File: config.mk
export PLATFORM = asap7
export DESIGN_NAME = wavetable_read_server
export DESIGN_NICKNAME = d
export VERILOG_FILES = /design/src/rtl/wavetable_read_server.sv
export SDC_FILE = /design/constraint.sdc
export NUM_CORES = 1
export LEC_CHECK = 0
export ABC_AREA = 0
export BUFFER_PORTS_ARGS = -buffer_cell BUFx4_ASAP7_75t_R
export CAP_MARGIN = 5
export CORE_MARGIN = 1
export CORE_UTILIZATION = 41
export CORNER = TC
export DETAILED_ROUTE_END_ITERATION = 7
export GPL_ROUTABILITY_DRIVEN = 0
export SETUP_SLACK_MARGIN = 5.0
export SLEW_MARGIN = 0
export SYNTH_ARGS = -nofsm -noshare
export SYNTH_HDL_FRONTEND = slang
export SYNTH_SLANG_ARGS = --single-unit
File: constraint.sdc
# times in ps, capacitances in fF
create_clock -name Clk -period 345 [get_ports Clk]
set_input_delay 69 -clock Clk [delete_from_list [all_inputs] [get_ports Clk]]
set_output_delay 69 -clock Clk [all_outputs]
set_load 3 [all_outputs]
File: src/rtl/wavetable_read_server.sv
// rtl/wavetable_read_server.sv - round-robin wavetable read server for NUM_VOICES oscillators
//
// Purpose: captures one-cycle read requests from each oscillator voice and
// arbitrates them round-robin onto a single pipelined sample memory. Each
// sample comes back on a shared bus with a one-hot load strobe naming the voice.
//
// Ports:
//   Clk         system clock, rising edge
//   Reset       synchronous active-high reset
//   readEn      per-voice request strobe
//   addrIn      per-voice request address, voice v at [v*A_WIDTH +: A_WIDTH]
//   clrOverrun  clears all overrun flags (a same-edge overrun event wins)
//   memRdEn     memory read strobe
//   memAddr     memory read address
//   memData     memory read data, valid MEM_LAT cycles after memRdEn
//   sampOut     returned sample, shared by all voices
//   load        one-hot strobe naming the voice that owns sampOut
//   overrun     sticky per-voice flag: a request was overwritten before service
module wavetable_read_server #(
  parameter int NUM_VOICES = 4,
  parameter int D_WIDTH    = 16,
  parameter int A_WIDTH    = 12,
  parameter int MEM_LAT    = 2
) (
  input  logic                          Clk,
  input  logic                          Reset,
  input  logic [NUM_VOICES-1:0]         readEn,
  input  logic [NUM_VOICES*A_WIDTH-1:0] addrIn,
  input  logic                          clrOverrun,
  output logic                          memRdEn,
  output logic [A_WIDTH-1:0]            memAddr,
  input  logic [D_WIDTH-1:0]            memData,
  output logic [D_WIDTH-1:0]            sampOut,
  output logic [NUM_VOICES-1:0]         load,
  output logic [NUM_VOICES-1:0]         overrun
);

  localparam int PTR_W = $clog2(NUM_VOICES);
  localparam logic [PTR_W-1:0] LAST_IDX = PTR_W'(NUM_VOICES - 1);

  // Request holding registers
  logic [NUM_VOICES-1:0] pending_q, pending_d;
  logic [A_WIDTH-1:0]    addr_q [NUM_VOICES];
  logic [A_WIDTH-1:0]    addr_d [NUM_VOICES];
  logic [PTR_W-1:0]      ptr_q, ptr_d;

  // Memory request port
  logic                  rd_en_q, rd_en_d;
  logic [A_WIDTH-1:0]    rd_addr_q, rd_addr_d;

  // Tag pipeline: stage 0 lines up with memAddr, last stage lines up with memData
  logic [MEM_LAT-1:0]    tag_vld_q, tag_vld_d;
  logic [PTR_W-1:0]      tag_vid_q [MEM_LAT];
  logic [PTR_W-1:0]      tag_vid_d [MEM_LAT];

  // Return side
  logic [D_WIDTH-1:0]    samp_q, samp_d;
  logic [NUM_VOICES-1:0] load_q, load_d;
  logic [NUM_VOICES-1:0] ovr_q, ovr_d;

  // Arbitration result
  logic                  grant_vld;
  logic [PTR_W-1:0]      grant_idx;
  logic [PTR_W-1:0]      scan;

  // Round-robin search starting at the pointer. The scan index wraps
  // explicitly so non-power-of-two voice counts never index past the end.
  always_comb begin
    grant_vld = 1'b0;
    grant_idx = '0;
    scan      = ptr_q;
    for (int i = 0; i < NUM_VOICES; i++) begin
      if (!grant_vld && pending_q[scan]) begin
        grant_vld = 1'b1;
        grant_idx = scan;
      end
      scan = (scan == LAST_IDX) ? '0 : scan + 1'b1;
    end
  end

  always_comb begin
    pending_d = pending_q;
    addr_d    = addr_q;
    ptr_d     = ptr_q;
    rd_en_d   = grant_vld;
    rd_addr_d = rd_addr_q;
    ovr_d     = clrOverrun ? '0 : ovr_q;
    tag_vld_d = '0;
    for (int k = 0; k < MEM_LAT; k++) begin
      tag_vid_d[k] = '0;
    end
    samp_d    = samp_q;
    load_d    = '0;

    if (grant_vld) begin
      pending_d[grant_idx] = 1'b0;
      rd_addr_d            = addr_q[grant_idx];
      ptr_d                = (grant_idx == LAST_IDX) ? '0 : grant_idx + 1'b1;
    end

    // New requests are applied after the grant clear, so a voice re-requesting
    // on its own grant edge keeps pending set with the new address. That case
    // is not an overrun because the old request was just served.
    for (int v = 0; v < NUM_VOICES; v++) begin
      if (readEn[v]) begin
        if (pending_q[v] && !(grant_vld && grant_idx == PTR_W'(v))) begin
          ovr_d[v] = 1'b1;
        end
        pending_d[v] = 1'b1;
        addr_d[v]    = addrIn[v*A_WIDTH +: A_WIDTH];
      end
    end

    tag_vld_d[0] = grant_vld;
    tag_vid_d[0] = grant_idx;
    for (int k = 1; k < MEM_LAT; k++) begin
      tag_vld_d[k] = tag_vld_q[k-1];
      tag_vid_d[k] = tag_vid_q[k-1];
    end

    if (tag_vld_q[MEM_LAT-1]) begin
      samp_d                          = memData;
      load_d[tag_vid_q[MEM_LAT-1]]    = 1'b1;
    end
  end

  always_ff @(posedge Clk) begin
    if (Reset) begin
      pending_q <= '0;
      for (int v = 0; v < NUM_VOICES; v++) begin
        addr_q[v] <= '0;
      end
      ptr_q     <= '0;
      rd_en_q   <= 1'b0;
      rd_addr_q <= '0;
      tag_vld_q <= '0;
      for (int k = 0; k < MEM_LAT; k++) begin
        tag_vid_q[k] <= '0;
      end
      samp_q    <= '0;
      load_q    <= '0;
      ovr_q     <= '0;
    end else begin
      pending_q <= pending_d;
      addr_q    <= addr_d;
      ptr_q     <= ptr_d;
      rd_en_q   <= rd_en_d;
      rd_addr_q <= rd_addr_d;
      tag_vld_q <= tag_vld_d;
      tag_vid_q <= tag_vid_d;
      samp_q    <= samp_d;
      load_q    <= load_d;
      ovr_q     <= ovr_d;
    end
  end

  assign memRdEn = rd_en_q;
  assign memAddr = rd_addr_q;
  assign sampOut = samp_q;
  assign load    = load_q;
  assign overrun = ovr_q;

endmodule

Yosys cells after proc, flatten, opt, wreduce, memory -nomap -nowiden
Index checks and enable logic that the tools add are counted. Widths: inputs -> output; s select.

Add/subtract/negate cells: 4. Multiply operators: 0. Divide/modulo/power cells: 0. $lt $le $gt $ge: 9. Equal/unequal tests: 6. Shifts and indexed selects: 0. Multiplexer cells: 41. Bitwise operators: 4. Reduce and logical (&&, ||, !) cells: 26.

Operator list (number): $bmux 12 s2 (1); $mux 12 (2); $mux 1 (22); $lt 2x3->1 const B (6); $mux 2 (8); $logic_and 1x1->1 (13); $eq 2x2->1 const B (5); $add 2x1->2 const B (4); $bmux 1 s2 (4); $mux 4 (2); $reduce_bool 2->1 (4); $logic_not 1->1 (7); $and 4x4->4 (1); $demux 1 s2 (2); $ge 2x1->1 const B (2); $not 4->4 (1); $ge 3x3->1 const B (1); $not 2->3 (1); $eq 2x1->1 const B (1); $logic_not 2->1 (1); $reduce_or 2->1 (1); $not 1->1 (1).

Register bits: 97. Bits in latches: 0. Memory bits (writable): 0. ROM bits: 0. Input bits: 71. Output and inout port bits: 37. Memories kept: 0.

Longest topological paths before layout
Gate-level depths: netlist of run 1.

Word-level depth: 20. Gate-level depth with buffers: 7. Gate-level depth less buffers: 5.

Worst setup path after synthesis of run 1
Ideal clock, no wire load.

Path type: register to register. Start point: reg ptr_q[1]. End point: reg rd_addr_q[10], in the netlist memAddr[10]. Arrival: 256.1 ps. Required time: 338.2 ps. Setup slack: 82.1 ps. Stages on the path, launching flop included: 7. Buffers on the path: 1. Period minus slack after synthesis: 262.9 ps. Cells stage by stage: DFFHQNx1 > INVx3 > AO21x1 > OA211x2 > BUFx6f > AO222x2 > OA211x2.

Word-level cells in the longest chain between the ends: 16.

RTL lines: start: declaration (line 45) `logic [PTR_W-1:0] ptr_q, ptr_d;`; start signal: assignment (line 146) `ptr_q <= ptr_d;`; parallel branches: the longest is 16 deep, another holds $add 2x1->2; end signal: assignment (line 148) `rd_addr_q <= rd_addr_d;`; end: declaration (line 49) `logic [A_WIDTH-1:0] rd_addr_q, rd_addr_d;`.

Parallel ways; which one is timed is not known. The select of a mux whose other input is x is not followed. A chain may end at the register's enable or synchronous reset.

Worst setup path after layout of run 1
Start point: reg ptr_q[1]. End point: reg rd_addr_q[8], in the netlist memAddr[8].

The elaborated chain is that of the path after synthesis.

==> metrics.yaml, run 1 <==
die:
  dieArea_sq_um: 200.6
  start_util: 0.4221
  rows: 44
  die_y_um: 14.16
  io_pins: 108
  die_x_um: 14.16
  core_region_area_sq_um: 143.7
worst_setup_path:
  crit_buf_inv: 1
  slowest_stage: "DFFHQNx1"
  path_max_fanout: 12
  critPathTopFamily: "compound AO/OA/AOI/OAI gates"
  crit_top_cell: "OA211x2"
  critPathRequiredTime_ps: 408
  worstPathArrival_ps: 344
  path_cells: "INVx3 > AO21x1 > OA211x2 > AO222x2 > OA211x2"
  cp-start-kind: "flip-flop"
  cp-end-kind: "flip-flop"
  worstSetupPathType: "reg2reg"
  slowest_delay_ps: 82
outcome:
  outcome: "finished clean"
sta:
  fin_worst_skew_ps: 4.573
  finalCritPeriodShare: 0.8153
  tightest_slew_ps: 118.2
  clock.fmax_mhz: 3555
  finalSetupViolCount: 0
  slew-limit-headroom: 0.6306
  fin_crit_ps: 281.3
  fin_setup_tns_ps: 0
  setup_ws_ps: 63.73
  grt_setup_unrepaired: "no"
  finalHoldViolCount: 0
  drv_slew: 0
drt:
  drc: 0
  wire_per_inst_um: 1.848
  viasPerCell: 6.375
  wirelength_um: 1218
  drtIter0Drc: 80
  vias: 4201
  drtPass1Iterations: 4
  final_antenna_net_count: 0
cts:
  cts_hold_buffers: 0
  cts_made_buffers: 9
  cts_resized: 0
  clockBufferDepth: 2
  cts_tree: "built"
  cts.clk_slew.worst_paths_ps: 29
  cts_root_buffer: "BUFx4"
  postCtsSetupBuffers: 0
  cts_sinks: 96
  clk_latency_ps: 66
  htree_levels: 3
power_and_ir_drop:
  p_leak_nw: 65.80
  powerDensity_nw_per_um2: 10660
  finalPower_w: 0.0007975
  ir_drop_mv: 3.236
synthesis:
  synthArstFlopShare: 0
  syn-num-nets: 544
  avgSynthCellArea_sq_um: 0.1282
  yosysWarnings: 1
  yosys.area.top_type: "DFFHQNx1"
  yosysTopAreaCellShare: 0.4615
  synth_area_leaders: "DFFHQNx1 (46%), OA211x2 (15%), NAND2x1 (11%)"
  ys_seq_area_frac: 0.4615
  ys_ff_latch: 96
  ys_top_cells_by_count: "INVx1 (98), DFFHQNx1 (96), OA211x2 (80), NAND2x1 (77), BUFx2 (24)"
  netlist_area_sq_um: 60.65
  synth.distinct_cells: 28
  synth_cells: 473
  yosysMostFrequentCell: "INVx1"
  synth_flop_cell: "DFFHQNx1"
grt:
  grt_pass1_wl_um: 1943
  overflow: 0
  first_global_vias: 4072
  grt_max_degree: 35
  grtUsageTotal: 0.07848
placement:
  pre_cts_slack_ps: 71.77
  dp_hpwl_um: 932.1
  dp_cells: 643
  port-buffer-count: 107
finish:
  stdcell_count: 659
  layout.nets: 637
  drive_gt1_frac: 0.4273
  utilization: 0.5204
  register_area_sq_um: 27.99
  diodes: 0
  fillers: 790
  multi_input_area_sq_um: 25.30
  area_growth_pct: 23.29
run:
  maxCapViolations: 0
hold_path:
  hold_path.class: "in2reg"
[sequential cells by signal (all words and copies together) (netlist names)]
signal	flops
addr_q	48
load	4
memAddr	12
overrun	4
pending_q	4
ptr_q	2
sampOut	16
tag_vid_d	2
tag_vid_q	2
tag_vld_q	2
[path summary, 6_finish.rpt]
kind	slack (ps)	from	endpoint	cells after the start
max	64	ptr_q[1]	memAddr[8]	5
min	33	Reset	overrun[2]	2
max reg2reg	64	ptr_q[1]	memAddr[8]	5
min reg2reg	49	tag_vid_d[1]	tag_vid_q[1]	1
[kinds of logic after synthesis]
| family | count (synthesis) | share of synthesized area |
|---|---|---|
| flip-flops | 96 | 0.4615 |
| AO/OA/AOI/OAI | 132 | 0.2541 |
| buffers and inverters | 134 | 0.1214 |
| AND/OR/NAND/NOR | 111 | 0.1630 |
[layout by cell type, fill, tap and decap left out, drive strengths merged]
| cell type | count |
|---|---|
| BUF | 131 |
| INV | 101 |
| DFFHQN | 96 |
| OA211 | 80 |
| NAND2 | 77 |
| AO21 | 24 |
| AO222 | 12 |
| NOR2 | 10 |
| OA21 | 8 |
| AND3 | 7 |
| OR3 | 6 |
| OR2 | 4 |
| AOI21 | 4 |
| AND2 | 3 |
| AO32 | 1 |
| AND4 | 1 |
| NOR3 | 1 |
| NAND3 | 1 |
| AO33 | 1 |
| AO221 | 1 |
| OR4 | 1 |
| AOI211 | 1 |
[report_power, final]
| group | internal [W] | switching (W) | leakage (nW) | total [W] |
|---|---|---|---|---|
| clock network | 0.000132 | 0.000112 | 3.28 | 0.000243 |
| logic | 0.0000950 | 0.0000756 | 40.8 | 0.000171 |
| registers | 0.000360 | 0.0000232 | 21.7 | 0.000383 |
[routing by layer]
layer | routed length, um | global-route usage | part of all wire
M2 | 470 | 0.1657 | 0.39
M3 | 580 | 0.1515 | 0.48
M4 | 104 | 0.03061 | 0.085
M5 | 63 | 0.03804 | 0.052
M6 | 0 | 0 | 0
M7 | 0 | 0 | 0
[stage by stage]
step	hold slack, ps	area [sq um]
after detailed placement	49.61	72.38
after CTS	31.88	74.78
final	33.45	74.78
after global placement	49.24	72.38
after floorplan	48.86	60.65
after global routing	30.91	74.78
[final cells by class]
class,instances,share of cell area
Timing Repair Buffer,116,0.1612
Clock buffer,15,0.03081
Multi-Input combinational cell,243,0.3383
Sequential cell,96,0.3743
Inverter,100,0.05966
Tap cell,88,0.03431
Clock inverter,1,0.001365
Note: power is estimated with default switching activity, not from simulation.
==> run 2: changes to the inputs <==
==> constraint.sdc (replaced) <==
# times in ps, capacitances in fF
create_clock -name Clk -period 270 [get_ports Clk]
set_input_delay 54 -clock Clk [delete_from_list [all_inputs] [get_ports Clk]]
set_output_delay 54 -clock Clk [all_outputs]
set_load 3 [all_outputs]
==> metrics.yaml, run 2 (synthesized netlist as in run 1, its figures left out) <==
drt:
  viasPerCell: 6.423
  drtPass1Iterations: 4
  final_antenna_net_count: 0
  vias: 4329
  wirelength_um: 1254
  drc: 0
  wire_per_inst_um: 1.861
  drtIter0Drc: 126
die:
  die_y_um: 14.16
  die_x_um: 14.16
  core_region_area_sq_um: 143.7
  rows: 44
  start_util: 0.4221
  io_pins: 108
  dieArea_sq_um: 200.6
sta:
  drv_slew: 0
  holdWs_ps: 22.02
  finalCritPeriodShare: 0.9642
  finalSetupViolCount: 0
  grt_setup_unrepaired: "no"
  finalHoldViolCount: 0
  tightest_slew_ps: 98.44
  clock.fmax_mhz: 3841
  fin_setup_tns_ps: 0
  fin_worst_skew_ps: 4.055
  slew-limit-headroom: 0.6924
  fin_crit_ps: 260.3
finish:
  final_area_sq_um: 75.57
  stdcell_count: 674
  diodes: 0
  area_growth_pct: 24.59
  multi_input_area_sq_um: 25.50
  layout.nets: 652
  final_cell_mix: "BUFx4 (116), INVx1 (96), DFFHQNx1 (92), OA211x2 (81), NAND2x1 (77)"
  drive_gt1_frac: 0.4488
  largest_register_ffs: 48
  final_common_cell: "BUFx4"
  fillers: 775
  register_area_sq_um: 28.05
  largest_register: "addr_q"
placement:
  placed_cell_area_sq_um: 73.08
  dp_hpwl_um: 942.8
  dp_cells: 653
  port-buffer-count: 107
cts:
  htree_levels: 3
  clockBufferDepth: 2
  cts_root_buffer: "BUFx4"
  cts.clk_slew.worst_paths_ps: 29
  cts_tree: "built"
  cts_sinks: 96
  cts_made_buffers: 9
  clk_latency_ps: 66
power_and_ir_drop:
  p_leak_nw: 66.70
  ir_drop_mv: 3.321
  powerDensity_nw_per_um2: 13080
  finalPower_w: 0.0009882
worst_setup_path:
  critPathTopFamily: "compound AO/OA/AOI/OAI gates"
  rr_worst_depth: 5
  path_cells: "INVx3 > AO21x1 > OA211x2 > AO222x2 > OA211x2"
  slowest_delay_ps: 75
  crit_buf_inv: 1
  r2r_setup_slack_ps: 10
  worstSetupPathType: "reg2reg"
  slowest_stage: "DFFHQNx2"
  cp-end-kind: "flip-flop"
  worstReg2RegStart: "ptr_q[1]"
  critPathLaunch: "ptr_q[1]"
  crit_top_cell: "OA211x2"
  cp-start-kind: "flip-flop"
  worstPathArrival_ps: 322
  path_max_fanout: 12
  critPathRequiredTime_ps: 331
  reg2reg_to: "memAddr[1]"
hold_path:
  whs_path_depth: 3
  worstHoldStart: "clrOverrun"
  hold_path.class: "in2reg"
  holdPathEnd: "overrun[2]"
run:
  maxCapViolations: 0
grt:
  first_global_vias: 4177
  grt_pass1_wl_um: 1968
  overflow: 0
  grtUsageTotal: 0.07937
  grt_max_degree: 37
outcome:
  outcome: "finished clean"
## run 2: cell count changes in the layout (fill, tap and decap cells not counted), moves of 2 or more
cell and delta:
DFFHQNx2 +4, BUFx24 -2, BUFx10 +2, DFFHQNx1 -4, BUFx6f -3, BUFx3 +16
## run 2: per-layer routing
metal / track usage / routed length, um / up-vias
M7: 0 / 0 / -
M6: 0 / 0 / 0
M5: 0.03762 / 60 / 0
M4: 0.02981 / 110 / 58
M3: 0.1529 / 589 / 230
M2: 0.1696 / 493 / 2257
M1: - / - / 1784
## run 2: power breakdown
group	total (W)	internal [W]	switching [W]
Clock	0.000267	0.000124	0.000143
Combinational	0.000232	0.000129	0.000104
Sequential	0.000489	0.000461	0.0000279
## run 2: final cells by class
cell class                 instances  area share
multi-input combinational        245      0.3374
clock buffer                      14     0.02335
clock inverter                     2    0.002508
timing repair buffer             129      0.1723
sequential                        96      0.3712
inverter                         100     0.05923
tap                               88     0.03396
## run 2: how the worst max path moves through the flow
stage	to	slack, ps	cells past startpoint
global placement	memAddr[8]	9	5
floorplan	memAddr[10]	7	6
finish	memAddr[1]	10	5
detailed placement	memAddr[8]	5	5
CTS	memAddr[10]	6	4
global route	memAddr[4]	5	5
## run 2: repair_timing
item,4_1_cts,5_1_grt
cloned,1,1
setup buffers,1,2
hold buffers,0,0
endpoints found under the setup margin,12,12
resized for setup,1,4
## run 2: worst register-to-register path: stages, from the launching register on
cell and delay, ps:
DFFHQNx2 75, INVx3 18, AO21x1 27, OA211x2 54, AO222x2 52, OA211x2 31
## run 2: metrics by stage
step | util | setup slack (ps)
after floorplan | - | 7.139
after global placement | 0.5085 | 9.008
after detailed placement | 0.5085 | 4.789
after CTS | 0.5234 | 6.196
after global routing | 0.5259 | 5.351
final | 0.5259 | 9.673
==> run 3: changes to the inputs <==
--- a/config.mk
+++ b/config.mk
@@ -8,12 +8,14 @@
 export ABC_AREA = 0
 export BUFFER_PORTS_ARGS = -buffer_cell BUFx4_ASAP7_75t_R
 export CAP_MARGIN = 5
+export CELL_PAD_IN_SITES_DETAIL_PLACEMENT = 1
+export CELL_PAD_IN_SITES_GLOBAL_PLACEMENT = 2
 export CORE_MARGIN = 1
-export CORE_UTILIZATION = 41
+export CORE_UTILIZATION = 35
 export CORNER = TC
 export DETAILED_ROUTE_END_ITERATION = 7
 export GPL_ROUTABILITY_DRIVEN = 0
-export SETUP_SLACK_MARGIN = 5.0
+export PLACE_DENSITY_LB_ADDON = 0.1
 export SLEW_MARGIN = 0
 export SYNTH_ARGS = -nofsm -noshare
 export SYNTH_HDL_FRONTEND = slang
==> metrics.yaml, run 3 (synthesized netlist as in run 1, its figures left out) <==
drt:
  vias: 4275
  drc: 0
  drtPass1Iterations: 3
  wirelength_um: 1336
  viasPerCell: 6.305
  final_antenna_net_count: 0
  wire_per_inst_um: 1.971
  drtIter0Drc: 110
sta:
  fin_worst_skew_ps: 4.316
  grt_setup_unrepaired: "yes"
  clock.fmax_mhz: 3783
  setup_ws_ps: 5.680
  drv_slew: 0
  finalSetupViolCount: 0
  slew-limit-headroom: 0.7059
  finalCritPeriodShare: 0.9790
  finalHoldViolCount: 0
  fin_crit_ps: 264.3
  tightest_slew_ps: 94.10
die:
  io_pins: 108
  core_region_area_sq_um: 170.1
  rows: 48
  die_x_um: 15.16
  start_util: 0.3567
  dieArea_sq_um: 229.9
  die_y_um: 15.16
placement:
  pre_cts_slack_ps: -0.2528
  dp_hpwl_um: 1030
  port-buffer-count: 107
  dp_cells: 662
finish:
  fillers: 1077
  final_cell_mix: "BUFx4 (116), INVx1 (97), DFFHQNx1 (94), OA211x2 (80), NAND2x1 (77)"
  final_common_cell: "BUFx4"
  largest_register: "addr_q"
  area_growth_pct: 24.21
  register_area_sq_um: 28.02
  multi_input_area_sq_um: 25.30
  largest_register_ffs: 48
  layout.nets: 648
  drive_gt1_frac: 0.4416
  stdcell_count: 678
  diodes: 0
hold_path:
  hold_path.class: "in2reg"
cts:
  cts.clk_slew.worst_paths_ps: 30
  clk_latency_ps: 66
  htree_levels: 3
  cts_made_buffers: 9
  postCtsSetupBuffers: 0
  cts_root_buffer: "BUFx4"
  cts_tree: "built"
  clockBufferDepth: 2
  cts_sinks: 96
worst_setup_path:
  critPathRequiredTime_ps: 333
  slowest_stage: "DFFHQNx2"
  critPathLaunch: "pending_q[0]"
  path_max_fanout: 14
  path_cells: "INVx4 > AO33x2 > AO21x2 > AO222x2 > OA211x2"
  cp-start-kind: "flip-flop"
  worstPathArrival_ps: 327
  cp.depth: 5
  rr_worst_depth: 5
  slowest_delay_ps: 79
  worstReg2RegStart: "pending_q[0]"
  reg2reg_to: "memAddr[7]"
  r2r_setup_slack_ps: 6
  critPathTopFamily: "compound AO/OA/AOI/OAI gates"
  crit_buf_inv: 1
  cp-end-kind: "flip-flop"
  endpoint: "memAddr[7]"
  worstSetupPathType: "reg2reg"
run:
  maxCapViolations: 0
grt:
  overflow: 0
  grtUsageTotal: 0.07355
  grt_max_degree: 33
  first_global_vias: 4367
  grt_pass1_wl_um: 2132
power_and_ir_drop:
  p_leak_nw: 66.04
  ir_drop_mv: 2.658
  powerDensity_nw_per_um2: 12930
outcome:
  outcome: "finished clean"
==> run 3: worst min path at each step <==
stage                       startpoint            to  slack [ps]  cells after the start
final                       addrIn[21]    addr_q[33]          22                      2
after detailed placement  tag_vid_d[1]  tag_vid_q[1]          49                      1
after floorplan           tag_vid_d[0]  tag_vid_q[0]          49                      1
after global routing        addrIn[10]    addr_q[46]          15                      2
after CTS                   clrOverrun    overrun[1]          19                      3
after global placement    tag_vid_d[1]  tag_vid_q[1]          49                      1
==> run 3: cell type report <==
cell class | instances | share of cell area
Clock buffer | 14 | 0.02168
Clock inverter | 2 | 0.002903
Inverter | 100 | 0.05922
Multi-Input combinational cell | 243 | 0.3358
Sequential cell | 96 | 0.3720
Tap cell | 96 | 0.03716
Timing Repair Buffer | 127 | 0.1713
==> run 3: repair_timing <==
action / CTS / global route
endpoints found under the setup margin: 12 / 12
resized for setup: 1 / 1
hold buffers: 0 / 0
==> run 3: routing by layer <==
layer  part of all wire  routed length, um  GRT usage
M7                    0                  0          0
M5                0.054                 72    0.03465
M3                 0.49                652     0.1516
M2                 0.39                527     0.1487
M6                    0                  0          0
M4                0.062                 83    0.02381
==> run 3: worst register-to-register path, delay by kind of cell (launching register included) <==
family / cells / stage delay (ps)
buffers and inverters: 1 / 16
AO/OA/AOI/OAI: 4 / 167
flip-flops: 1 / 79
==> run 3: power breakdown <==
group,internal (W),total (W),switching [W]
sequential,0.000460,0.000487,0.0000269
clock,0.000113,0.000258,0.000144
combinational,0.000127,0.000230,0.000103
==> run 3: through the flow <==
stage | hold WS [ps] | setup TNS, ps | instance area (sq um) | util | power, W
floorplan | 48.86 | 0 | 60.65 | - | 0.0006667
global placement | 49.33 | 0 | 73.45 | 0.4319 | 0.0007344
detailed placement | 49.31 | -0.3455 | 73.45 | 0.4319 | 0.0007363
CTS | 19.46 | 0 | 75.32 | 0.4429 | 0.0009829
global route | 15.42 | -0.2650 | 75.33 | 0.4430 | 0.001007
finish | 22.47 | 0 | 75.33 | 0.4430 | 0.0009743
